This design was run with a modified .lib file in place of the original IHP SG13G2 PDK's. Gate delays, capacitances and power were changed (see the excerpt below), so these are not the results of the original IHP SG13G2. The PDK's .lef, .gds and wire RC files are unchanged.

### src/rtl/drp_bridge_if.sv
// Bus bundle for drp_bridge: command/response handshake toward the requester
// plus the DRP port toward the target. slave = bridge view, master = environment view.
interface drp_bridge_if #(
    parameter int ADDR_W = 32
) ();
    logic              cmd_valid;
    logic              cmd_ready;
    logic              cmd_we;
    logic [ADDR_W-1:0] cmd_addr;
    logic [15:0]       cmd_wdata;
    logic              rsp_valid;
    logic              rsp_ready;
    logic [15:0]       rsp_rdata;
    logic              rsp_err;
    logic              drp_en;
    logic              drp_we;
    logic [ADDR_W-1:0] drp_addr;
    logic [15:0]       drp_di;
    logic [15:0]       drp_do;
    logic              drp_rdy;

    modport slave (
        input  cmd_valid, cmd_we, cmd_addr, cmd_wdata, rsp_ready, drp_do, drp_rdy,
        output cmd_ready, rsp_valid, rsp_rdata, rsp_err, drp_en, drp_we, drp_addr, drp_di
    );

    modport master (
        output cmd_valid, cmd_we, cmd_addr, cmd_wdata, rsp_ready, drp_do, drp_rdy,
        input  cmd_ready, rsp_valid, rsp_rdata, rsp_err, drp_en, drp_we, drp_addr, drp_di
    );
endinterface

### src/rtl/drp_bridge.sv
// Single-outstanding command/response to DRP bridge with a WAIT-state timeout
// and a saturating count of aborted transactions. All outputs are registered.
module drp_bridge #(
    parameter int ADDR_W  = 32,
    parameter int TIMEOUT = 1023
) (
    input  logic             clk,
    input  logic             rst_n,
    drp_bridge_if.slave      bus,
    output logic             busy,
    output logic [7:0]       timeout_cnt
);
    localparam logic [15:0] TIMEOUT_V = 16'(TIMEOUT);

    typedef enum logic [1:0] {IDLE, ISSUE, WAIT, RESP} state_t;

    state_t            state_q, state_d;
    logic              cmd_ready_q, cmd_ready_d;
    logic              rsp_valid_q, rsp_valid_d;
    logic [15:0]       rsp_rdata_q, rsp_rdata_d;
    logic              rsp_err_q, rsp_err_d;
    logic              drp_en_q, drp_en_d;
    logic              drp_we_q, drp_we_d;
    logic [ADDR_W-1:0] drp_addr_q, drp_addr_d;
    logic [15:0]       drp_di_q, drp_di_d;
    logic              busy_q, busy_d;
    logic [7:0]        tmo_q, tmo_d;
    logic [15:0]       wait_cnt_q, wait_cnt_d;
    logic [15:0]       wait_cnt_inc;

    // NOTE: sequential state uses non-blocking assignments so every register
    // samples pre-edge values; no memories here, so everything is reset.
    always_ff @(posedge clk or negedge rst_n) begin
        if (!rst_n) begin
            state_q     <= IDLE;
            cmd_ready_q <= 1'b0;
            rsp_valid_q <= 1'b0;
            rsp_rdata_q <= '0;
            rsp_err_q   <= 1'b0;
            drp_en_q    <= 1'b0;
            drp_we_q    <= 1'b0;
            drp_addr_q  <= '0;
            drp_di_q    <= '0;
            busy_q      <= 1'b0;
            tmo_q       <= '0;
            wait_cnt_q  <= '0;
        end else begin
            state_q     <= state_d;
            cmd_ready_q <= cmd_ready_d;
            rsp_valid_q <= rsp_valid_d;
            rsp_rdata_q <= rsp_rdata_d;
            rsp_err_q   <= rsp_err_d;
            drp_en_q    <= drp_en_d;
            drp_we_q    <= drp_we_d;
            drp_addr_q  <= drp_addr_d;
            drp_di_q    <= drp_di_d;
            busy_q      <= busy_d;
            tmo_q       <= tmo_d;
            wait_cnt_q  <= wait_cnt_d;
        end
    end

    // NOTE: every signal gets a default first so no path can infer a latch.
    always_comb begin
        state_d      = state_q;
        cmd_ready_d  = cmd_ready_q;
        rsp_valid_d  = rsp_valid_q;
        rsp_rdata_d  = rsp_rdata_q;
        rsp_err_d    = rsp_err_q;
        drp_en_d     = 1'b0;
        drp_we_d     = drp_we_q;
        drp_addr_d   = drp_addr_q;
        drp_di_d     = drp_di_q;
        busy_d       = busy_q;
        tmo_d        = tmo_q;
        wait_cnt_d   = wait_cnt_q;
        wait_cnt_inc = wait_cnt_q + 16'd1;

        unique case (state_q)
            IDLE: begin
                // cmd_ready_q is still 0 on the first edge after reset release
                cmd_ready_d = 1'b1;
                if (bus.cmd_valid && cmd_ready_q) begin
                    state_d     = ISSUE;
                    cmd_ready_d = 1'b0;
                    drp_en_d    = 1'b1;
                    drp_we_d    = bus.cmd_we;
                    drp_addr_d  = bus.cmd_addr;
                    drp_di_d    = bus.cmd_wdata;
                    busy_d      = 1'b1;
                end
            end
            ISSUE: begin
                state_d    = WAIT;
                wait_cnt_d = '0;
            end
            WAIT: begin
                // drp_rdy wins over a timeout landing on the same edge
                if (bus.drp_rdy) begin
                    state_d     = RESP;
                    rsp_valid_d = 1'b1;
                    rsp_rdata_d = drp_we_q ? 16'h0000 : bus.drp_do;
                    rsp_err_d   = 1'b0;
                end else if (wait_cnt_inc == TIMEOUT_V) begin
                    state_d     = RESP;
                    rsp_valid_d = 1'b1;
                    rsp_rdata_d = 16'h0000;
                    rsp_err_d   = 1'b1;
                    if (tmo_q != 8'hFF) tmo_d = tmo_q + 8'd1;
                end else begin
                    wait_cnt_d = wait_cnt_inc;
                end
            end
            RESP: begin
                if (bus.rsp_ready) begin
                    state_d     = IDLE;
                    rsp_valid_d = 1'b0;
                    cmd_ready_d = 1'b1;
                    busy_d      = 1'b0;
                    drp_we_d    = 1'b0;
                end
            end
            default: state_d = IDLE;
        endcase
    end

    assign bus.cmd_ready = cmd_ready_q;
    assign bus.rsp_valid = rsp_valid_q;
    assign bus.rsp_rdata = rsp_rdata_q;
    assign bus.rsp_err   = rsp_err_q;
    assign bus.drp_en    = drp_en_q;
    assign bus.drp_we    = drp_we_q;
    assign bus.drp_addr  = drp_addr_q;
    assign bus.drp_di    = drp_di_q;
    assign busy          = busy_q;
    assign timeout_cnt   = tmo_q;
endmodule

### src/flat_wrapper.sv
// flat-port wrapper written by rule: the top's interface ports become plain ports
module drp_bridge_flat 
#(
    parameter int ADDR_W  = 32,
    parameter int TIMEOUT = 1023
)
  (clk, rst_n, busy, timeout_cnt, bus_cmd_valid, bus_cmd_we, bus_cmd_addr, bus_cmd_wdata, bus_rsp_ready, bus_drp_do, bus_drp_rdy, bus_cmd_ready, bus_rsp_valid, bus_rsp_rdata, bus_rsp_err, bus_drp_en, bus_drp_we, bus_drp_addr, bus_drp_di);
  drp_bridge_if #(.ADDR_W(ADDR_W)) bus_i ();
  input  logic clk;
  input  logic rst_n;
  output logic busy;
  output logic [7:0] timeout_cnt;
  input wire logic [$bits(bus_i.cmd_valid)-1:0] bus_cmd_valid;
  input wire logic [$bits(bus_i.cmd_we)-1:0] bus_cmd_we;
  input wire logic [$bits(bus_i.cmd_addr)-1:0] bus_cmd_addr;
  input wire logic [$bits(bus_i.cmd_wdata)-1:0] bus_cmd_wdata;
  input wire logic [$bits(bus_i.rsp_ready)-1:0] bus_rsp_ready;
  input wire logic [$bits(bus_i.drp_do)-1:0] bus_drp_do;
  input wire logic [$bits(bus_i.drp_rdy)-1:0] bus_drp_rdy;
  output wire logic [$bits(bus_i.cmd_ready)-1:0] bus_cmd_ready;
  output wire logic [$bits(bus_i.rsp_valid)-1:0] bus_rsp_valid;
  output wire logic [$bits(bus_i.rsp_rdata)-1:0] bus_rsp_rdata;
  output wire logic [$bits(bus_i.rsp_err)-1:0] bus_rsp_err;
  output wire logic [$bits(bus_i.drp_en)-1:0] bus_drp_en;
  output wire logic [$bits(bus_i.drp_we)-1:0] bus_drp_we;
  output wire logic [$bits(bus_i.drp_addr)-1:0] bus_drp_addr;
  output wire logic [$bits(bus_i.drp_di)-1:0] bus_drp_di;
  assign bus_i.cmd_valid = bus_cmd_valid;
  assign bus_i.cmd_we = bus_cmd_we;
  assign bus_i.cmd_addr = bus_cmd_addr;
  assign bus_i.cmd_wdata = bus_cmd_wdata;
  assign bus_i.rsp_ready = bus_rsp_ready;
  assign bus_i.drp_do = bus_drp_do;
  assign bus_i.drp_rdy = bus_drp_rdy;
  assign bus_cmd_ready = bus_i.cmd_ready;
  assign bus_rsp_valid = bus_i.rsp_valid;
  assign bus_rsp_rdata = bus_i.rsp_rdata;
  assign bus_rsp_err = bus_i.rsp_err;
  assign bus_drp_en = bus_i.drp_en;
  assign bus_drp_we = bus_i.drp_we;
  assign bus_drp_addr = bus_i.drp_addr;
  assign bus_drp_di = bus_i.drp_di;
  drp_bridge #(.ADDR_W(ADDR_W), .TIMEOUT(TIMEOUT)) u_core (.clk(clk), .rst_n(rst_n), .bus(bus_i), .busy(busy), .timeout_cnt(timeout_cnt));
endmodule
### config.mk
export PLATFORM = ihp-sg13g2
export DESIGN_NAME = drp_bridge_flat
export DESIGN_NICKNAME = d
export VERILOG_FILES = /design/src/rtl/drp_bridge_if.sv /design/src/rtl/drp_bridge.sv /design/src/flat_wrapper.sv
export SDC_FILE = /design/constraint.sdc
export NUM_CORES = 1
export LEC_CHECK = 0
export BUFFER_PORTS_ARGS = -buffer_cell sg13g2_buf_2
export CAP_MARGIN = 20
export CORE_UTILIZATION = 40
export DETAILED_ROUTE_END_ITERATION = 8
export GPL_TIMING_DRIVEN = 0
export LIB_FILES = /design/modified/sg13g2_stdcell_typ_1p20V_25C.lib
export PLACE_DENSITY = 0.67
export SYNTH_ARGS = -nofsm -noshare
export SYNTH_HDL_FRONTEND = slang
export SYNTH_SLANG_ARGS = --single-unit
### constraint.sdc
create_clock -name clk -period 7.28 [get_ports clk]
set_input_delay 0.728 -clock clk [delete_from_list [all_inputs] [get_ports clk]]
set_output_delay 0.728 -clock clk [all_outputs]
set_load 0.02 [all_outputs]
### ihp-sg13g2_excerpts/config.mk
# Excerpt of ihp-sg13g2/config.mk
# A value set with ?= is a default, which the design's own settings replace.
export DONT_USE_CELLS += \
sg13g2_lgcp_1 \
sg13g2_sighold \
sg13g2_slgcp_1 \
sg13g2_dfrbp_2
export IO_PLACER_V ?= Metal2
export IO_PLACER_H ?= Metal3
export MIN_ROUTING_LAYER    ?= Metal2
export MAX_ROUTING_LAYER    ?= Metal5
### ihp-sg13g2_excerpts/tech.lef
# Excerpt of ihp-sg13g2/lef/sg13g2_tech.lef
LAYER Metal2
  TYPE ROUTING ;
  DIRECTION VERTICAL ;
  PITCH 0.48 ;
  WIDTH 0.20 ;
END Metal2
LAYER Metal3
  TYPE ROUTING ;
  DIRECTION HORIZONTAL ;
  PITCH 0.42 ;
  WIDTH 0.20 ;
END Metal3
LAYER Metal4
  TYPE ROUTING ;
  DIRECTION VERTICAL ;
  PITCH 0.48 ;
  WIDTH 0.20 ;
END Metal4
LAYER Metal5
  TYPE ROUTING ;
  DIRECTION HORIZONTAL ;
  PITCH 0.42 ;
  WIDTH 0.20 ;
END Metal5
# Excerpt of ihp-sg13g2/lef/sg13g2_stdcell.lef
SITE CoreSite
  CLASS CORE ;
  SIZE 0.48 BY 3.78 ;
END CoreSite
### ihp-sg13g2_excerpts/setRC.tcl
# Excerpt of ihp-sg13g2/setRC.tcl
# kohm/um and pF/um, for estimates until the routed wires are extracted.
set_layer_rc -layer Metal2 -resistance 2.53519E-03 -capacitance 1.69121E-04
set_layer_rc -layer Metal3 -resistance 1.54329E-03 -capacitance 1.82832E-04
set_layer_rc -layer Metal4 -resistance 6.31424E-04 -capacitance 1.66454E-04
set_layer_rc -layer Metal5 -resistance 6.84051E-04 -capacitance 8.57431E-05
set_wire_rc -signal -resistance 2.07259E-03 -capacitance 1.73072E-04
set_wire_rc -clock -resistance 2.48603E-03 -capacitance 1.44812E-04
### ihp-sg13g2_excerpts/modified/cells.lib
/* Modified .lib (not the original IHP SG13G2 values) */
/* Excerpt of the modified library that the flow read. Cells: for some kinds of gate, the type with
   the most instances after synthesis of the first run. Some cells of the worst setup path after
   layout of the first run are included. Some of that path's arcs have their delay table, with only
   the index points near the path's slews and loads. Of an arc's conditions, only those that set its
   delay on the path are kept. The other tables are samples, cut to their first index points.
   Everything else is left out. */
/* /design/modified/sg13g2_stdcell_typ_1p20V_25C.lib (modified) */
library (sg13g2_stdcell_typ_1p20V_25C) {
  delay_model : table_lookup;
  capacitive_load_unit (1,pf);
  leakage_power_unit : "1pW";
  time_unit : "1ns";
  voltage_unit : "1V";
  input_threshold_pct_fall : 50;
  input_threshold_pct_rise : 50;
  nom_voltage : 1.2;
  output_threshold_pct_fall : 50;
  output_threshold_pct_rise : 50;
  slew_lower_threshold_pct_fall : 20;
  slew_lower_threshold_pct_rise : 20;
  slew_upper_threshold_pct_fall : 80;
  slew_upper_threshold_pct_rise : 80;
  power_lut_template (POWER_7x7ds1) {
    variable_1 : input_transition_time;
    variable_2 : total_output_net_capacitance;
  }
  lu_table_template (TIMING_DELAY_7x7ds1) {
    variable_1 : input_net_transition;
    variable_2 : total_output_net_capacitance;
  }
  power_lut_template (passive_POWER_7x1ds1) {
    variable_1 : input_transition_time;
  }
  cell (sg13g2_a21oi_1) {
    area : 9.072;
    cell_leakage_power : 220.941;
    pin (Y) {
      direction : "output";
      function : "!((A1*A2)+B1)";
      max_capacitance : 0.3;
      timing () {
        related_pin : "A1";
        timing_sense : negative_unate;
        timing_type : combinational;
        cell_rise (TIMING_DELAY_7x7ds1) {
          index_1 ("0.0186, 0.0966, 0.174");
          index_2 ("0.001, 0.0234");
          values ( \
            "0.087253, 0.332388", \
            "0.135125, 0.392761", \
            "0.16133, 0.443521" \
          );
        }
      }
    }
    pin (A1) {
      direction : "input";
      capacitance : 0.00388796;
    }
    pin (A2) {
      direction : "input";
      capacitance : 0.00393384;
    }
    pin (B1) {
      direction : "input";
      capacitance : 0.00371299;
    }
  }
  cell (sg13g2_and4_1) {
    area : 14.5152;
    cell_leakage_power : 156.466;
    pin (X) {
      direction : "output";
      function : "(A*B*C*D)";
      max_capacitance : 0.3;
      timing () {
        related_pin : "A";
        timing_sense : positive_unate;
        timing_type : combinational;
        cell_rise (TIMING_DELAY_7x7ds1) {
          index_1 ("0.0186, 0.0966, 0.174");
          index_2 ("0.001, 0.0234, 0.039");
          values ( \
            "0.13085, 0.226147, 0.278551", \
            "0.165439, 0.261525, 0.313835", \
            "0.193689, 0.290829, 0.343488" \
          );
        }
      }
    }
    pin (A) {
      direction : "input";
      capacitance : 0.00236977;
    }
    pin (B) {
      direction : "input";
      capacitance : 0.00249579;
    }
    pin (C) {
      direction : "input";
      capacitance : 0.00249119;
    }
    pin (D) {
      direction : "input";
      capacitance : 0.00249915;
    }
  }
  cell (sg13g2_buf_1) {
    area : 7.2576;
    cell_leakage_power : 229.459;
    pin (X) {
      direction : "output";
      function : "A";
      max_capacitance : 0.3;
    }
    pin (A) {
      direction : "input";
      capacitance : 0.00319138;
    }
  }
  cell (sg13g2_buf_2) {
    area : 9.072;
    pin (X) {
      direction : "output";
      function : "A";
      max_capacitance : 0.6;
      timing () {
        related_pin : "A";
        timing_sense : positive_unate;
        timing_type : combinational;
        cell_rise (TIMING_DELAY_7x7ds1) {
          index_1 ("0.0966, 0.174");
          index_2 ("0.0468, 0.078");
          values ( \
            "0.24379, 0.308491", \
            "0.281835, 0.346635" \
          );
        }
        cell_fall (TIMING_DELAY_7x7ds1) {
          index_1 ("0.0186, 0.0966");
          index_2 ("0.001, 0.0468");
          values ( \
            "0.0903506, 0.181401", \
            "0.144046, 0.237021" \
          );
        }
      }
    }
    pin (A) {
      direction : "input";
      capacitance : 0.00369316;
    }
  }
  cell (sg13g2_dfrbpq_1) {
    area : 48.9888;
    cell_leakage_power : 592.199;
    pin (Q) {
      direction : "output";
      function : "IQ";
      max_capacitance : 0.3;
      timing () {
        related_pin : "CLK";
        timing_sense : non_unate;
        timing_type : rising_edge;
        cell_rise (TIMING_DELAY_7x7ds1) {
          index_1 ("0.0186, 0.0966");
          index_2 ("0.001, 0.0234, 0.039");
          values ( \
            "0.189138, 0.268083, 0.320495", \
            "0.234598, 0.314239, 0.366792" \
          );
        }
      }
    }
    pin (CLK) {
      direction : "input";
      capacitance : 0.00304665;
      internal_power () {
        rise_power (passive_POWER_7x1ds1) {
          index_1 ("0.0186, 0.0966");
          values ( \
            "0.00927931, 0.00895482" \
          );
        }
      }
    }
    pin (D) {
      direction : "input";
      capacitance : 0.00156158;
    }
    pin (RESET_B) {
      direction : "input";
      capacitance : 0.00559533;
    }
    ff (IQ,IQN) {
      clear : "RESET_B'";
      clocked_on : "CLK";
      next_state : "D";
    }
  }
  cell (sg13g2_inv_1) {
    area : 5.4432;
    cell_leakage_power : 64.8933;
    pin (Y) {
      direction : "output";
      function : "!(A)";
      max_capacitance : 0.3;
      timing () {
        related_pin : "A";
        timing_sense : negative_unate;
        timing_type : combinational;
        cell_rise (TIMING_DELAY_7x7ds1) {
          index_1 ("0.0186, 0.0966, 0.174");
          index_2 ("0.001, 0.0234, 0.039");
          values ( \
            "0.0257059, 0.106121, 0.160171", \
            "0.0497917, 0.159224, 0.215427", \
            "0.0618241, 0.201288, 0.264046" \
          );
        }
      }
      internal_power () {
        related_pin : "A";
        rise_power (POWER_7x7ds1) {
          index_1 ("0.0186, 0.0966");
          index_2 ("0.001, 0.0234");
          values ( \
            "0.00194351, 0.00249924", \
            "0.00194294, 0.00218989" \
          );
        }
      }
    }
    pin (A) {
      direction : "input";
      capacitance : 0.0029248;
    }
  }
  cell (sg13g2_mux2_1) {
    area : 18.144;
    cell_leakage_power : 310.387;
    pin (X) {
      direction : "output";
      function : "(!S*A0)+(S*A1)";
      max_capacitance : 0.3;
      timing () {
        related_pin : "S";
        timing_sense : negative_unate;
        timing_type : combinational;
        when : "(A0 * !A1)";
        cell_fall (TIMING_DELAY_7x7ds1) {
          index_1 ("0.3294, 0.6408, 1.263");
          index_2 ("0.001, 0.0234");
          values ( \
            "0.422948, 0.547652", \
            "0.507308, 0.632058", \
            "0.62415, 0.750256" \
          );
        }
      }
      internal_power () {
        related_pin : "S";
        rise_power (POWER_7x7ds1) {
          index_1 ("0.0186, 0.0966");
          index_2 ("0.001, 0.0234");
          values ( \
            "0.00689835, 0.0071876", \
            "0.00682893, 0.00710351" \
          );
        }
      }
    }
    pin (A0) {
      direction : "input";
      capacitance : 0.00358691;
    }
    pin (A1) {
      direction : "input";
      capacitance : 0.00372115;
    }
    pin (S) {
      direction : "input";
      capacitance : 0.0065149;
    }
  }
  cell (sg13g2_nand2_1) {
    area : 7.2576;
    cell_leakage_power : 133.243;
    pin (Y) {
      direction : "output";
      function : "!(A*B)";
      max_capacitance : 0.3;
    }
    pin (A) {
      direction : "input";
      capacitance : 0.0040403;
    }
    pin (B) {
      direction : "input";
      capacitance : 0.00416937;
    }
  }
  cell (sg13g2_nand4_1) {
    area : 10.8864;
    pin (Y) {
      direction : "output";
      function : "!(A*B*C*D)";
      max_capacitance : 0.3;
      timing () {
        related_pin : "B";
        timing_sense : negative_unate;
        timing_type : combinational;
        cell_fall (TIMING_DELAY_7x7ds1) {
          index_1 ("0.0186, 0.0966, 0.174");
          index_2 ("0.001, 0.0234, 0.039, 0.0648");
          values ( \
            "0.124641, 0.436096, 0.650181, 1.00433", \
            "0.169933, 0.492144, 0.707278, 1.06276", \
            "0.202188, 0.545291, 0.762008, 1.11721" \
          );
        }
      }
    }
    pin (A) {
      direction : "input";
      capacitance : 0.00401944;
    }
    pin (B) {
      direction : "input";
      capacitance : 0.00421448;
    }
    pin (C) {
      direction : "input";
      capacitance : 0.0042407;
    }
    pin (D) {
      direction : "input";
      capacitance : 0.00419908;
    }
  }
  cell (sg13g2_nor3_1) {
    area : 9.072;
    cell_leakage_power : 168.299;
    pin (Y) {
      direction : "output";
      function : "!(A+B+C)";
      max_capacitance : 0.3;
    }
    pin (A) {
      direction : "input";
      capacitance : 0.00418526;
    }
    pin (B) {
      direction : "input";
      capacitance : 0.00420094;
    }
    pin (C) {
      direction : "input";
      capacitance : 0.00402928;
    }
  }
  cell (sg13g2_nor4_1) {
    area : 10.8864;
    pin (Y) {
      direction : "output";
      function : "!(A+B+C+D)";
      max_capacitance : 0.3;
      timing () {
        related_pin : "A";
        timing_sense : negative_unate;
        timing_type : combinational;
        cell_rise (TIMING_DELAY_7x7ds1) {
          index_1 ("0.3294, 0.6408, 1.263");
          index_2 ("0.001, 0.0234");
          values ( \
            "0.202742, 0.517617", \
            "0.233925, 0.581552", \
            "0.264853, 0.680577" \
          );
        }
      }
    }
    pin (A) {
      direction : "input";
      capacitance : 0.00415158;
    }
    pin (B) {
      direction : "input";
      capacitance : 0.00417417;
    }
    pin (C) {
      direction : "input";
      capacitance : 0.00413154;
    }
    pin (D) {
      direction : "input";
      capacitance : 0.0039373;
    }
  }
  cell (sg13g2_o21ai_1) {
    area : 9.072;
    cell_leakage_power : 207.69;
    pin (Y) {
      direction : "output";
      function : "!((A1+A2)*B1)";
      max_capacitance : 0.3;
      timing () {
        related_pin : "A2";
        timing_sense : negative_unate;
        timing_type : combinational;
        cell_fall (TIMING_DELAY_7x7ds1) {
          index_1 ("0.3294, 0.6408, 1.263");
          index_2 ("0.001, 0.0234");
          values ( \
            "0.099332, 0.26863", \
            "0.116496, 0.345874", \
            "0.131322, 0.453719" \
          );
        }
      }
    }
    pin (A1) {
      direction : "input";
      capacitance : 0.00498989;
    }
    pin (A2) {
      direction : "input";
      capacitance : 0.00494409;
    }
    pin (B1) {
      direction : "input";
      capacitance : 0.00475025;
    }
  }
  cell (sg13g2_or4_1) {
    area : 14.5152;
    cell_leakage_power : 182.44;
    pin (X) {
      direction : "output";
      function : "(A+B+C+D)";
      max_capacitance : 0.3;
      timing () {
        related_pin : "A";
        timing_sense : positive_unate;
        timing_type : combinational;
        cell_rise (TIMING_DELAY_7x7ds1) {
          index_1 ("0.0186, 0.0966");
          index_2 ("0.001, 0.0234, 0.039");
          values ( \
            "0.133073, 0.270266, 0.357311", \
            "0.217941, 0.354832, 0.441906" \
          );
        }
      }
    }
    pin (A) {
      direction : "input";
      capacitance : 0.0038559;
    }
    pin (B) {
      direction : "input";
      capacitance : 0.00372075;
    }
    pin (C) {
      direction : "input";
      capacitance : 0.00367194;
    }
    pin (D) {
      direction : "input";
      capacitance : 0.00354961;
    }
  }
  cell (sg13g2_xor2_1) {
    area : 14.5152;
    cell_leakage_power : 319.733;
    pin (X) {
      direction : "output";
      function : "(A^B)";
      max_capacitance : 0.3;
      timing () {
        related_pin : "A";
        timing_sense : non_unate;
        timing_type : combinational;
        cell_rise (TIMING_DELAY_7x7ds1) {
          index_1 ("0.0186, 0.0966");
          index_2 ("0.001, 0.0234, 0.039");
          values ( \
            "0.0898511, 0.291721, 0.42998", \
            "0.13363, 0.342364, 0.481073" \
          );
        }
      }
    }
    pin (A) {
      direction : "input";
      capacitance : 0.00626234;
    }
    pin (B) {
      direction : "input";
      capacitance : 0.00559781;
    }
  }
}
The following results are with the modified .lib, not the original.
; ---- Cells and area after synthesis of the first run, for the excerpt's cell types
[synth_cells_by_type]
columns = cell, count, total_area_um2
row1 = dfrbpq_1, 96, 4702.9
row2 = mux2_1, 61, 1106.8
row3 = inv_1, 42, 228.6
row4 = o21ai_1, 25, 226.8
row5 = a21oi_1, 22, 199.6
row6 = nand2_1, 14, 101.6
row7 = buf_1, 13, 94.3
row8 = nand4_1, 11, 119.8
row9 = nor3_1, 10, 90.7
row10 = nor4_1, 5, 54.4
row11 = xor2_1, 4, 58.1
row12 = buf_2, 4, 36.3
row13 = or4_1, 3, 43.5
row14 = and4_1, 2, 29.0
row15 = other types (12), 60, 657.9
row16 = all cells, 372, 7750.4

; ---- Slew, load and delay along the final worst setup path of the first run
; Extracted parasitics: loads include the wires, and delays are computed at the effective capacitance, not at the whole load.
[layout_launch]
path_type = register to register
launch_clock_arrival_ns = 0.5438
[layout_arcs]
columns = cell, arc, edge_in_out, input_wire_delay_ns, input_transition_ns, fanout, load_cap_pF, arc_delay_ns, out_arrival_ns
row1 = dfrbpq_1, CLK->Q, rise->rise, 0.0000, 0.0534, 6, 0.0324, 0.3187, 0.8625
row2 = nand4_1, B->Y, rise->fall, 0.0002, 0.1654, 6, 0.0342, 0.6887, 1.5514
row3 = nor4_1, A->Y, fall->rise, 0.0008, 0.6918, 3, 0.0226, 0.5762, 2.1283
row4 = mux2_1, S->X, rise->fall, 0.0005, 0.5154, 1, 0.0067, 0.5051, 2.6340
row5 = buf_2, A->X, fall->fall, 0.0001, 0.0903, 2, 0.0158, 0.1696, 2.8036
row6 = buf_1, A->X, fall->fall, 0.0001, 0.0560, 8, 0.0530, 0.2809, 3.0846
row7 = o21ai_1, A2->Y, fall->rise, 0.0001, 0.2490, 1, 0.0050, 0.1739, 3.2586
row8 = buf_2, A->X, rise->rise, 0.0000, 0.1296, 8, 0.0572, 0.2805, 3.5391
row9 = buf_4, A->X, rise->rise, 0.0013, 0.1827, 3, 0.0217, 0.2401, 3.7805
row10 = buf_1, A->X, rise->rise, 0.0002, 0.0662, 8, 0.0573, 0.3410, 4.1218
row11 = o21ai_1, A2->Y, rise->fall, 0.0003, 0.3512, 1, 0.0048, 0.1301, 4.2521
[layout_capture]
t_arrival_ns = 4.2522
required_ns = 7.6729
setup_slack_ns = 3.4207

The following results are with the modified .lib, not the original.
==> summary.txt, run 1 <==
Outcome
  • Outcome: complete, but fails checks
  • Failing checks: fanout limit

Critical path
  • Worst setup EP type: register
  • Crit path to: u_core.bus.rsp_rdata[6]
  • Crit path launch: u_core.wait_cnt_q[3]
  • R2r worst-path depth: 10
  • Crit path buf inv count: 5
  • Critical path type: register to register
  • Critical Path RT: 7.67 ns
  • R2R Path End: u_core.bus.rsp_rdata[6]
  • Reg-to-Reg Start: u_core.wait_cnt_q[3]
  • Cell count along the critical path: 10
  • Worst Setup Start Kind: register
  • Arr. time, crit path: 4.25 ns
  • Max stage delay on crit path: 0.69 ns
  • Worst path slowest cell: nand4_1
  • Crit-path leading delay family: buffers and inverters
  • Critical Path Fanout Max: 8
  • CP Cell Sequence: nand4_1 -> nor4_1 -> mux2_1 -> buf_2 -> buf_1 -> o21ai_1 -> buf_2 -> buf_4 -> buf_1 -> o21ai_1
  • Worst reg2reg setup slack: 3.42 ns

STA
  • Measured slew at the worst slew-check pin: 0.744 ns
  • Final setup vio count: 0
  • Final hold violation count: 0
  • Post-Route Skew: 0.00482 ns
  • Fmax: 259 MHz
  • Final WS setup: 3.42 ns
  • Max Slew Vio Count: 0
  • Minimum clock period: 3.86 ns
  • RSZ-0062 raised after global routing: no
  • Max-fanout violation count: 1
  • Final Cycle Share: 53.0%
  • Max_slew headroom: 70.3%
  • Final hold slack: 0.398 ns
  • Fin Setup TNS: 0 ns

Drt
  • Vias per cell: 6.01
  • 1st-iter DRT viols: 193
  • Remaining DRCs: 0
  • Final WL: 17100 µm
  • DR vias: 3414
  • First-pass DRT Iterations: 4
  • WL/cell: 30.1 µm
  • Post-DRT Antenna Nets: 0

Finish
  • Fin cells: 568
  • Most common cell after layout, fill and taps aside: buf_2
  • Share of cells above drive strength 1: 30.8%
  • FF+latch area: 4700 µm²
  • Design Area, Final: 10100 µm²
  • Commonest non-fill, non-tap cells in the layout: 151 x buf_2, 96 x dfrbpq_1, 61 x mux2_1
  • Multi-input gate area: 2650 µm²
  • Final net count: 640
  • Area growth syn-to-layout: 29.9%
  • Diode count: 0
  • Fillers: 1004

Place
  • Placed cell count: 551
  • HPWL after DPL: 13500 µm
  • Port bufs: 147
  • Placer congestion estimate: 0.612
  • Placed inst area: 9320 µm²
  • Worst slack, placed: 3.45 ns

Clock tree
  • TritonCTS buffer count: 17
  • CTS clk-pin slew, worst paths: 0.05 ns
  • Later-pin clock latency in the skew report: 0.55 ns
  • Root Driver: buf_8
  • CTS sink count: 96
  • Post-CTS sizing: 0
  • H-tree lvl count: 4
  • Bufs on Longest Clock Path: 2
  • # Post-CTS Setup Buffers: 0
  • # hold bufs at CTS: 0
  • CTS tree: done

Synthesis
  • Post-Synthesis Cells: 372
  • Synthesized cell area: 7750 µm²
  • Number of library cell types mapped by synthesis: 26
  • Ys Warns: 1
  • Yosys reg bits: 96
  • Seq/Total Area, Yosys: 60.7%
  • Mapped Nets: 442
  • Top area cells in the synthesized netlist: dfrbpq_1 61%, mux2_1 14%, inv_1 2.9%, o21ai_1 2.9%, a22oi_1 2.8%
  • Synth Area per Inst: 20.8 µm²
  • Synth area leader: dfrbpq_1
  • Synth top area share: 60.7%

Floorplan
  • Die Ht: 174 µm
  • TAP cells: 0
  • Row count: 36
  • Die X: 174 µm
  • Initial Util: 41.1%
  • I/O Pins: 148
  • Die ar.: 30300 µm²
  • Area of the core: 18900 µm²

Min path
  • Hold WC Path Type: register to register
  • Hold Startpoint: u_core.timeout_cnt[7]

Global route
  • Global route overflow: 0
  • Largest net degree at the start of global routing: 17
  • Global-route wire length before repair: 26000 µm
  • Vias in the first global route: 3602
  • Total track usage: 7.53%
  • Antenna violations before repair: 0

Job
  • Max cap viols: 0

Power
  • PwrDens: 192 nW/µm²
  • Peak VDD IR: 3620 µV
  • Leakage: 1330 nW
[Yosys cell counts]
master    number
buf_2          4
inv_1         42
a21oi_1       22
buf_8          1
a22oi_1       20
nor2_1         6
o21ai_1       25
dfrbpq_1      96
and2_1         2
nand2_1       14
nand3b_1       3
xnor2_1        3
nand2b_1       6
nand3_1        8
a21o_1         4
nor3_1        10
or4_1          3
nand4_1       11
nor4_1         5
xor2_1         4
and4_1         2
buf_1         13
mux2_1        61
buf_4          1
nor2b_1        1
a21oi_2        5
[per-stage QoR]
| stage | util (%) | power (mW) |
|---|---|---|
| 2_1_floorplan | - | 1.21 |
| 4_1_cts | 53.3 | 1.94 |
| 3_5_place_dp | 49.4 | 1.46 |
| 5_1_grt | 53.3 | 2.02 |
| 3_3_place_gp | 48.1 | 1.43 |
| 6_report | 53.3 | 1.93 |
[per-layer routing]
| layer | share of wire (%) | global-route usage [%] | up-vias | routed length (µm) |
|---|---|---|---|---|
| Metal5 | 0 | 0 | - | 0 |
| Metal4 | 1.2 | 0.0149 | 0 | 202 |
| Metal3 | 46 | 12.2 | 47 | 7920 |
| Metal2 | 52 | 18.5 | 1587 | 8960 |
| Metal1 | - | - | 1780 | - |
[where the power goes]
group	internal (mW)	total, mW	switching (mW)
logic	0.214	0.546	0.332
registers	0.815	0.901	0.0866
clock network	0.304	0.486	0.180
[worst register-to-register path, stage delays in order (launching register included)]
cell and delay (ns):
dfrbpq_1 0.32, nand4_1 0.69, nor4_1 0.58, mux2_1 0.51
buf_2 0.17, buf_1 0.28, o21ai_1 0.17, buf_2 0.28
buf_4 0.24, buf_1 0.34, o21ai_1 0.13
[cell families (layout without fill, tap and decap cells)]
kind of cell	Yosys count	count (layout)	synth area share [%]
DFF	96	96	60.7
AOI/OAI and AO/OA	76	76	9.89
and+or+nand+nor	71	71	8.71
muxes	61	61	14.3
buffers and inverters	61	257	5.13
xor gates and xnor gates	7	7	1.31
[final cells by class]
| class | count | share of cell area (%) |
|---|---|---|
| Sequential cell | 96 | 46.7 |
| Multi-Input combinational cell | 215 | 26.3 |
| Timing Repair Buffer | 179 | 15.6 |
| Clock buffer | 17 | 7.44 |
| Inverter | 42 | 2.27 |
| Buffer | 19 | 1.68 |
[how the worst min path moves through the flow]
stage	end	slack (ns)	depth (start not counted)
floorplan	u_core.timeout_cnt[7]	0.42	2
finish	u_core.timeout_cnt[7]	0.40	2
CTS	u_core.timeout_cnt[3]	0.41	1
global placement	u_core.timeout_cnt[3]	0.37	1
global route	u_core.timeout_cnt[3]	0.42	1
detailed placement	u_core.timeout_cnt[3]	0.38	1
[state kept, by name, summed over array words and instances (netlist names), 2 cells and up]
register              flops
u_core.bus.drp_di        16
u_core.wait_cnt_q        16
u_core.timeout_cnt        8
u_core.bus.rsp_rdata     16
u_core.state_q            2
u_core.bus.drp_addr      32
No activity file was read; power rests on OpenSTA's default activity.
==> inputs of run 2 (changes only) <==
--- a/config.mk
+++ b/config.mk
@@ -5,13 +5,14 @@
 export SDC_FILE = /design/constraint.sdc
 export NUM_CORES = 1
 export LEC_CHECK = 0
+export ABC_AREA = 1
 export BUFFER_PORTS_ARGS = -buffer_cell sg13g2_buf_2
 export CAP_MARGIN = 20
 export CORE_UTILIZATION = 40
 export DETAILED_ROUTE_END_ITERATION = 8
 export GPL_TIMING_DRIVEN = 0
 export LIB_FILES = /design/modified/sg13g2_stdcell_typ_1p20V_25C.lib
-export PLACE_DENSITY = 0.67
+export PLACE_DENSITY = 0.69
 export SYNTH_ARGS = -nofsm -noshare
 export SYNTH_HDL_FRONTEND = slang
 export SYNTH_SLANG_ARGS = --single-unit
==> constraint.sdc (replaced) <==
create_clock -name clk -period 3.25 [get_ports clk]
set_input_delay 0.325 -clock clk [delete_from_list [all_inputs] [get_ports clk]]
set_output_delay 0.325 -clock clk [all_outputs]
set_load 0.02 [all_outputs]
The following results are with the modified .lib, not the original.
==> run 2 against run 1 <==
  * The flow still finishes with violations (fanout limit)
  * Combinational power increased to 2.9 times the previous value
  * Clock power grew 120%
  * Critical path depth rose by 13
  * Highest routed layer unchanged
==> summary.txt, run 2 <==
Outcome
  • Outcome: complete, but fails checks
  • Failing checks: fanout limit

Clock tree
  • CTS clk-pin slew, worst paths: 0.05 ns
  • CTS tree: done
  • CTS sink count: 96
  • Root Driver: buf_8
  • TritonCTS buffer count: 17
  • Bufs on Longest Clock Path: 2
  • Later-pin clock latency in the skew report: 0.56 ns
  • H-tree lvl count: 4

Job
  • Max cap viols: 0

STA
  • Post-Route Skew: 0.0196 ns
  • Fmax: 315 MHz
  • Max Slew Vio Count: 0
  • Max-fanout violation count: 1
  • Final setup vio count: 0
  • RSZ-0062 raised after global routing: yes
  • Fin Setup TNS: 0 ns
  • Minimum clock period: 3.18 ns
  • Final Cycle Share: 97.8%
  • Measured slew at the worst slew-check pin: 0.482 ns
  • Max_slew headroom: 80.8%
  • Final hold violation count: 0

Finish
  • Commonest non-fill, non-tap cells in the layout: 153 x buf_2, 104 x nor2_1, 92 x dfrbpq_1
  • Layout Utilization: 55.0%
  • Fin cells: 689
  • Final net count: 761
  • Diode count: 0
  • Most common cell after layout, fill and taps aside: buf_2
  • Area growth syn-to-layout: 33.7%
  • Share of cells above drive strength 1: 32.9%
  • Number of flip-flops in the largest register: 32

Critical path
  • Critical path type: register to register
  • Critical Path Fanout Max: 8
  • Crit-path most repeated cell: nor2_1
  • Critical Path RT: 3.68 ns
  • CP Cell Sequence: nand2_2 -> buf_1 -> buf_1 -> buf_1 -> nor2_1 -> nor2_1 -> nor2_1 -> inv_1 -> nor3_2 -> nand2_1 -> nor3_1 -> nor2b_1 -> o21ai_1 -> nor2_1 -> o21ai_1 -> nor2b_2 -> buf_2 -> nor2b_2 -> buf_2 -> buf_8 -> nor3_1 -> nor2_1 -> inv_1
  • Worst Setup Start Kind: register
  • Worst setup EP type: register
  • Max stage delay on crit path: 0.27 ns
  • Arr. time, crit path: 3.60 ns
  • Worst path slowest cell: dfrbpq_2

Synthesis
  • Mux cell area share after synthesis: 10.6%
  • Main combinational cell family by area after synthesis: simple AND/OR/NAND/NOR gates
  • Post-synthesis compound-gate area fraction: 1.17%
  • Mapped Nets: 522
  • Ys flop type: dfrbpq_1
  • Ys Warns: 1
  • Synth top cells by count: 104 x nor2_1, 96 x dfrbpq_1, 48 x mux2_1
  • Simple-Gate Fraction of Synth Area: 23.6%
  • Number of library cell types mapped by synthesis: 28
  • Seq/Total Area, Yosys: 57.3%
  • Synth area leader: dfrbpq_1
  • Count leader, synth: nor2_1
  • Synthesized cell area: 8210 µm²
  • Synth top area share: 57.3%
  • Yosys reg bits: 96
  • Area share of xor/xnor cells in the synthesized design: 1.06%
  • Top area cells in the synthesized netlist: dfrbpq_1 57%, mux2_1 11%, nor2_1 9.2%, nor3_1 4.9%, nor2b_1 3.2%
  • Post-Synthesis Cells: 452
  • Synth Area per Inst: 18.2 µm²

Place
  • Placer congestion estimate: 0.540
  • HPWL after DPL: 14000 µm
  • Port bufs: 147
  • Placed cell count: 632

Global route
  • Antenna violations before repair: 0
  • Global route overflow: 0
  • Global-route wire length before repair: 27900 µm
  • Total track usage: 7.85%
  • Vias in the first global route: 3976
  • Largest net degree at the start of global routing: 17

Drt
  • Post-DRT Antenna Nets: 0
  • 1st-iter DRT viols: 199
  • Vias per cell: 5.62
  • WL/cell: 26.6 µm
  • DR vias: 3872
  • Final WL: 18400 µm
  • Remaining DRCs: 0
  • First-pass DRT Iterations: 4

Floorplan
  • Die X: 178 µm
  • TAP cells: 0
  • Die ar.: 31800 µm²
  • Row count: 37
  • Die Ht: 178 µm
  • Area of the core: 19900 µm²
  • Initial Util: 41.2%
  • I/O Pins: 148

Power
  • Cell internal pwr: 3.28 mW
  • Sw Pwr: 1.55 mW
  • Peak VDD IR: 6520 µV
  • PwrDens: 440 nW/µm²
  • Sequential Power Share: 44.7%
  • Clock power share: 22.6%
  • Leakage: 1340 nW
  • Sw Ratio: 32.0%
  • Gate power share: 32.7%

Min path
  • Hold WC Path Type: input port to register
run 2: cell types whose count changed after synthesis, sizes merged, moves of 9 or more:
| cell | previous run | this run |
|---|---|---|
| nor2 | 6 | 122 |
| nor3 | 10 | 47 |
| nor2b | 1 | 33 |
| a21oi | 27 | 1 |
| a22oi | 20 | 1 |
| o21ai | 25 | 7 |
| mux2 | 61 | 48 |
| nand4 | 11 | 2 |
run 2: power groups by stage:
stage                     clock network, mW  registers, mW  logic, mW
after CTS                              1.11           2.16       1.53
after floorplan                           0           2.35      0.732
after global routing                   1.15           2.20       1.71
after detailed placement                  0           2.17       1.49
final                                  1.09           2.16       1.58
after global placement                    0           2.17       1.42
run 2: per-layer routing:
layer	GRT usage [%]	routed length, µm	vias up
Metal5	0	0	-
Metal4	0.128	494	0
Metal2	21.6	10700	1778
Metal1	-	-	1997
Metal3	10.9	7210	97
run 2: logic make-up after synthesis:
family          Yosys count
simple gates            224
buf+inv                  68
compound gates           10
mux                      48
xor+xnor                  6
flops                    96
run 2: critical path, delay by kind of cell (launching register included):
| kind | cells | cell delay (ns) |
|---|---|---|
| AO/OA/AOI/OAI | 2 | 0.19 |
| flip-flops | 1 | 0.27 |
| AND/OR/NAND/NOR | 13 | 1.57 |
| buffers and inverters | 8 | 1.03 |
run 2: final timing paths:
check / start / endpoint / slack, ns / cells after the start
max: u_core.wait_cnt_q[3] / u_core.wait_cnt_q[12] / 0.07 / 23
min: bus_cmd_addr[15] / u_core.bus.drp_addr[15] / 0.08 / 2
max reg2reg: u_core.wait_cnt_q[3] / u_core.wait_cnt_q[12] / 0.07 / 23
min reg2reg: u_core.bus.rsp_rdata[0] / u_core.bus.rsp_rdata[0] / 0.40 / 2
max in group asynchronous: rst_n / u_core.bus.drp_addr[12] / 1.62 / 6
min in group asynchronous: rst_n / u_core.wait_cnt_q[13] / 0.30 / 2
run 2: cell type report:
type / instances / area, µm²
Multi-Input combinational cell: 288 / 3060
Clock buffer: 17 / 749
Timing Repair Buffer: 224 / 2000
Sequential cell: 96 / 4710
Inverter: 50 / 287
Fill cell: 1117 / 8970
Buffer: 14 / 165
run 2: timing repair:
action / 4_1_cts / 5_1_grt
resized for setup: 15 / 18
endpoints found under the hold margin: 0 / 0
gates cloned: 0 / 0
endpoints found under the setup margin: 30 / 40
setup buffers: 31 / 16
pin swaps: 6 / 11
hold buffers: 0 / 0
run 2: metrics by stage:
step	setup WS [ns]	total power, mW	cell area (µm²)	hold WS [ns]
floorplan	0.389	3.08	8210	0.409
global placement	0.112	3.59	9540	0.375
detailed placement	-0.957	3.66	9780	0.380
CTS	0.0158	4.80	10800	0.0544
global route	-0.133	5.07	11000	0.0488
finish	0.0722	4.83	11000	0.0790
==> inputs of run 3 (changes only) <==
--- a/config.mk
+++ b/config.mk
@@ -8,11 +8,11 @@
 export ABC_AREA = 1
 export BUFFER_PORTS_ARGS = -buffer_cell sg13g2_buf_2
 export CAP_MARGIN = 20
-export CORE_UTILIZATION = 40
+export CORE_UTILIZATION = 45
 export DETAILED_ROUTE_END_ITERATION = 8
 export GPL_TIMING_DRIVEN = 0
 export LIB_FILES = /design/modified/sg13g2_stdcell_typ_1p20V_25C.lib
-export PLACE_DENSITY = 0.69
+export PLACE_DENSITY = 0.76
 export SYNTH_ARGS = -nofsm -noshare
 export SYNTH_HDL_FRONTEND = slang
 export SYNTH_SLANG_ARGS = --single-unit
The following results are with the modified .lib, not the original.
==> run 3 against run 2 <==
  * The run ends with fanout limit, setup timing unresolved
  * Hold slack got worse by 0.040 ns
  * Highest routed layer is now Metal5
  * Combinational power barely moved
  * Clock-buffer cell count did not move
  * Largest cell class unchanged
  * Non-clock buffer count rose by 12
  * First-iteration DRC count rose by 25%
  * Power fell by 7.8%
  * Register-to-register slack got worse by 0.07 ns
  * Die area fell by 9.0%
  * Final area fell by 0.35%
  * Global-route usage rose by 0.57 points
  * Sequential power barely moved
==> summary.txt, run 3 (synthesis results as in run 2) <==
Floorplan
  • I/O Pins: 148
  • Die ar.: 28900 µm²
  • Area of the core: 17800 µm²
  • Row count: 35
  • TAP cells: 0
  • Die X: 170 µm
  • Die Ht: 170 µm
  • Initial Util: 46.2%

Clock tree
  • TritonCTS buffer count: 17
  • CTS clk-pin slew, worst paths: 0.07 ns
  • CTS tree: done
  • Later-pin clock latency in the skew report: 0.60 ns
  • Root Driver: buf_4
  • Bufs on Longest Clock Path: 2
  • H-tree lvl count: 4
  • CTS sink count: 96

STA
  • Max_slew headroom: 77.1%
  • RSZ-0062 raised after global routing: yes
  • Max-fanout violation count: 1
  • Fmax: 307 MHz
  • Final WS setup: -0.00208 ns
  • Final hold violation count: 0
  • Max Slew Vio Count: 0
  • Minimum clock period: 3.25 ns
  • Measured slew at the worst slew-check pin: 0.575 ns
  • Final setup vio count: 1
  • Fin Setup TNS: -0.00208 ns
  • Post-Route Skew: 0.00593 ns
  • Final hold slack: 0.0388 ns
  • Final Cycle Share: 100%

Finish
  • Final net count: 773
  • Design Area, Final: 10900 µm²
  • Diode count: 0
  • Commonest non-fill, non-tap cells in the layout: 153 x buf_2, 98 x nor2_1, 92 x dfrbpq_1
  • Area growth syn-to-layout: 33.2%
  • Share of cells above drive strength 1: 33.5%
  • Number of flip-flops in the largest register: 32
  • Layout Utilization: 61.5%
  • Most common cell after layout, fill and taps aside: buf_2
  • Fin cells: 701

Drt
  • Remaining DRCs: 0
  • 1st-iter DRT viols: 249
  • Final WL: 18900 µm
  • First-pass DRT Iterations: 4
  • DR vias: 3969
  • Vias per cell: 5.66
  • Post-DRT Antenna Nets: 0
  • WL/cell: 26.9 µm

Global route
  • Total track usage: 8.42%
  • Global-route wire length before repair: 27300 µm
  • Largest net degree at the start of global routing: 17
  • Global route overflow: 0
  • Vias in the first global route: 3966
  • Antenna violations before repair: 0

Critical path
  • Worst Setup Start Kind: register
  • Critical path type: register to register
  • Worst setup EP type: register
  • Worst reg2reg setup slack: -0.002 ns
  • Critical Path Fanout Max: 4
  • Worst path slowest cell: dfrbpq_2
  • CP Cell Sequence: nand2_2 -> nor3_2 -> inv_2 -> nor4_2 -> buf_1 -> nand2_2 -> nor4_2 -> buf_1 -> buf_1 -> buf_1 -> buf_1 -> buf_1 -> buf_1 -> buf_1 -> buf_1 -> buf_1 -> buf_1 -> buf_1 -> nor3_1 -> nor2_1 -> inv_1
  • Critical Path RT: 3.72 ns
  • Arr. time, crit path: 3.72 ns
  • Max stage delay on crit path: 0.27 ns
  • Crit-path most repeated cell: buf_1

Power
  • PwrDens: 407 nW/µm²
  • Peak VDD IR: 3610 µV
  • Overall Power: 4.45 mW
  • Leakage: 1060 nW

Outcome
  • Failing checks: fanout limit, setup timing
  • Outcome: complete, but fails checks

Place
  • HPWL after DPL: 14000 µm
  • Placer congestion estimate: 0.525
  • Worst slack, placed: -0.944 ns
  • Placed inst area: 9770 µm²
  • Placed cell count: 631
  • Port bufs: 147

Job
  • Max cap viols: 0

Min path
  • Hold WC Path Type: input port to register
-- run 3: cell count changes in the layout (fill, tap and decap cells not counted), sizes merged --
cell,before,now
buf,255,245
dlygate4sd3,0,22
-- run 3: repair_timing --
item                                    CTS  global route
endpoints found under the hold margin     0            22
pin swaps                                 6             9
hold buffers                              0            22
endpoints found under the setup margin   30            33
setup buffers                             9            27
resized for setup                        14            28
-- run 3: final cells by class --
type	instances	area, µm²
inverters	50	287
repair buffers	236	2290
clock buffers	17	392
multi-input cells	288	3090
flip-flops and latches	96	4710
plain buffers	14	165
fillers	902	6850
-- run 3: worst paths after layout --
path / cells after the start / from / to
max in group asynchronous: 5 / rst_n / u_core.bus.drp_addr[8]
max: 21 / u_core.wait_cnt_q[1] / u_core.wait_cnt_q[11]
min reg2reg: 2 / u_core.bus.rsp_rdata[8] / u_core.bus.rsp_rdata[8]
min in group asynchronous: 2 / rst_n / u_core.wait_cnt_q[6]
min: 2 / bus_cmd_addr[6] / u_core.bus.drp_addr[6]
max reg2reg: 21 / u_core.wait_cnt_q[1] / u_core.wait_cnt_q[11]
-- run 3: critical path, delay by kind of cell (launching register included) --
| family | cells | cell delay, ns |
|---|---|---|
| flip-flops | 1 | 0.27 |
| AND/OR/NAND/NOR | 7 | 1.14 |
| buffers and inverters | 14 | 1.72 |
-- run 3: per-layer routing --
layer,wire length (µm),track usage (%)
Metal2,11100,23.1
Metal3,7040,11.8
Metal4,773,0.0788
Metal5,18,0
-- run 3: power breakdown --
group	switching (mW)	total, mW	internal (mW)
Clock	0.328	0.673	0.344
Combinational	0.918	1.61	0.697
Sequential	0.246	2.16	1.92
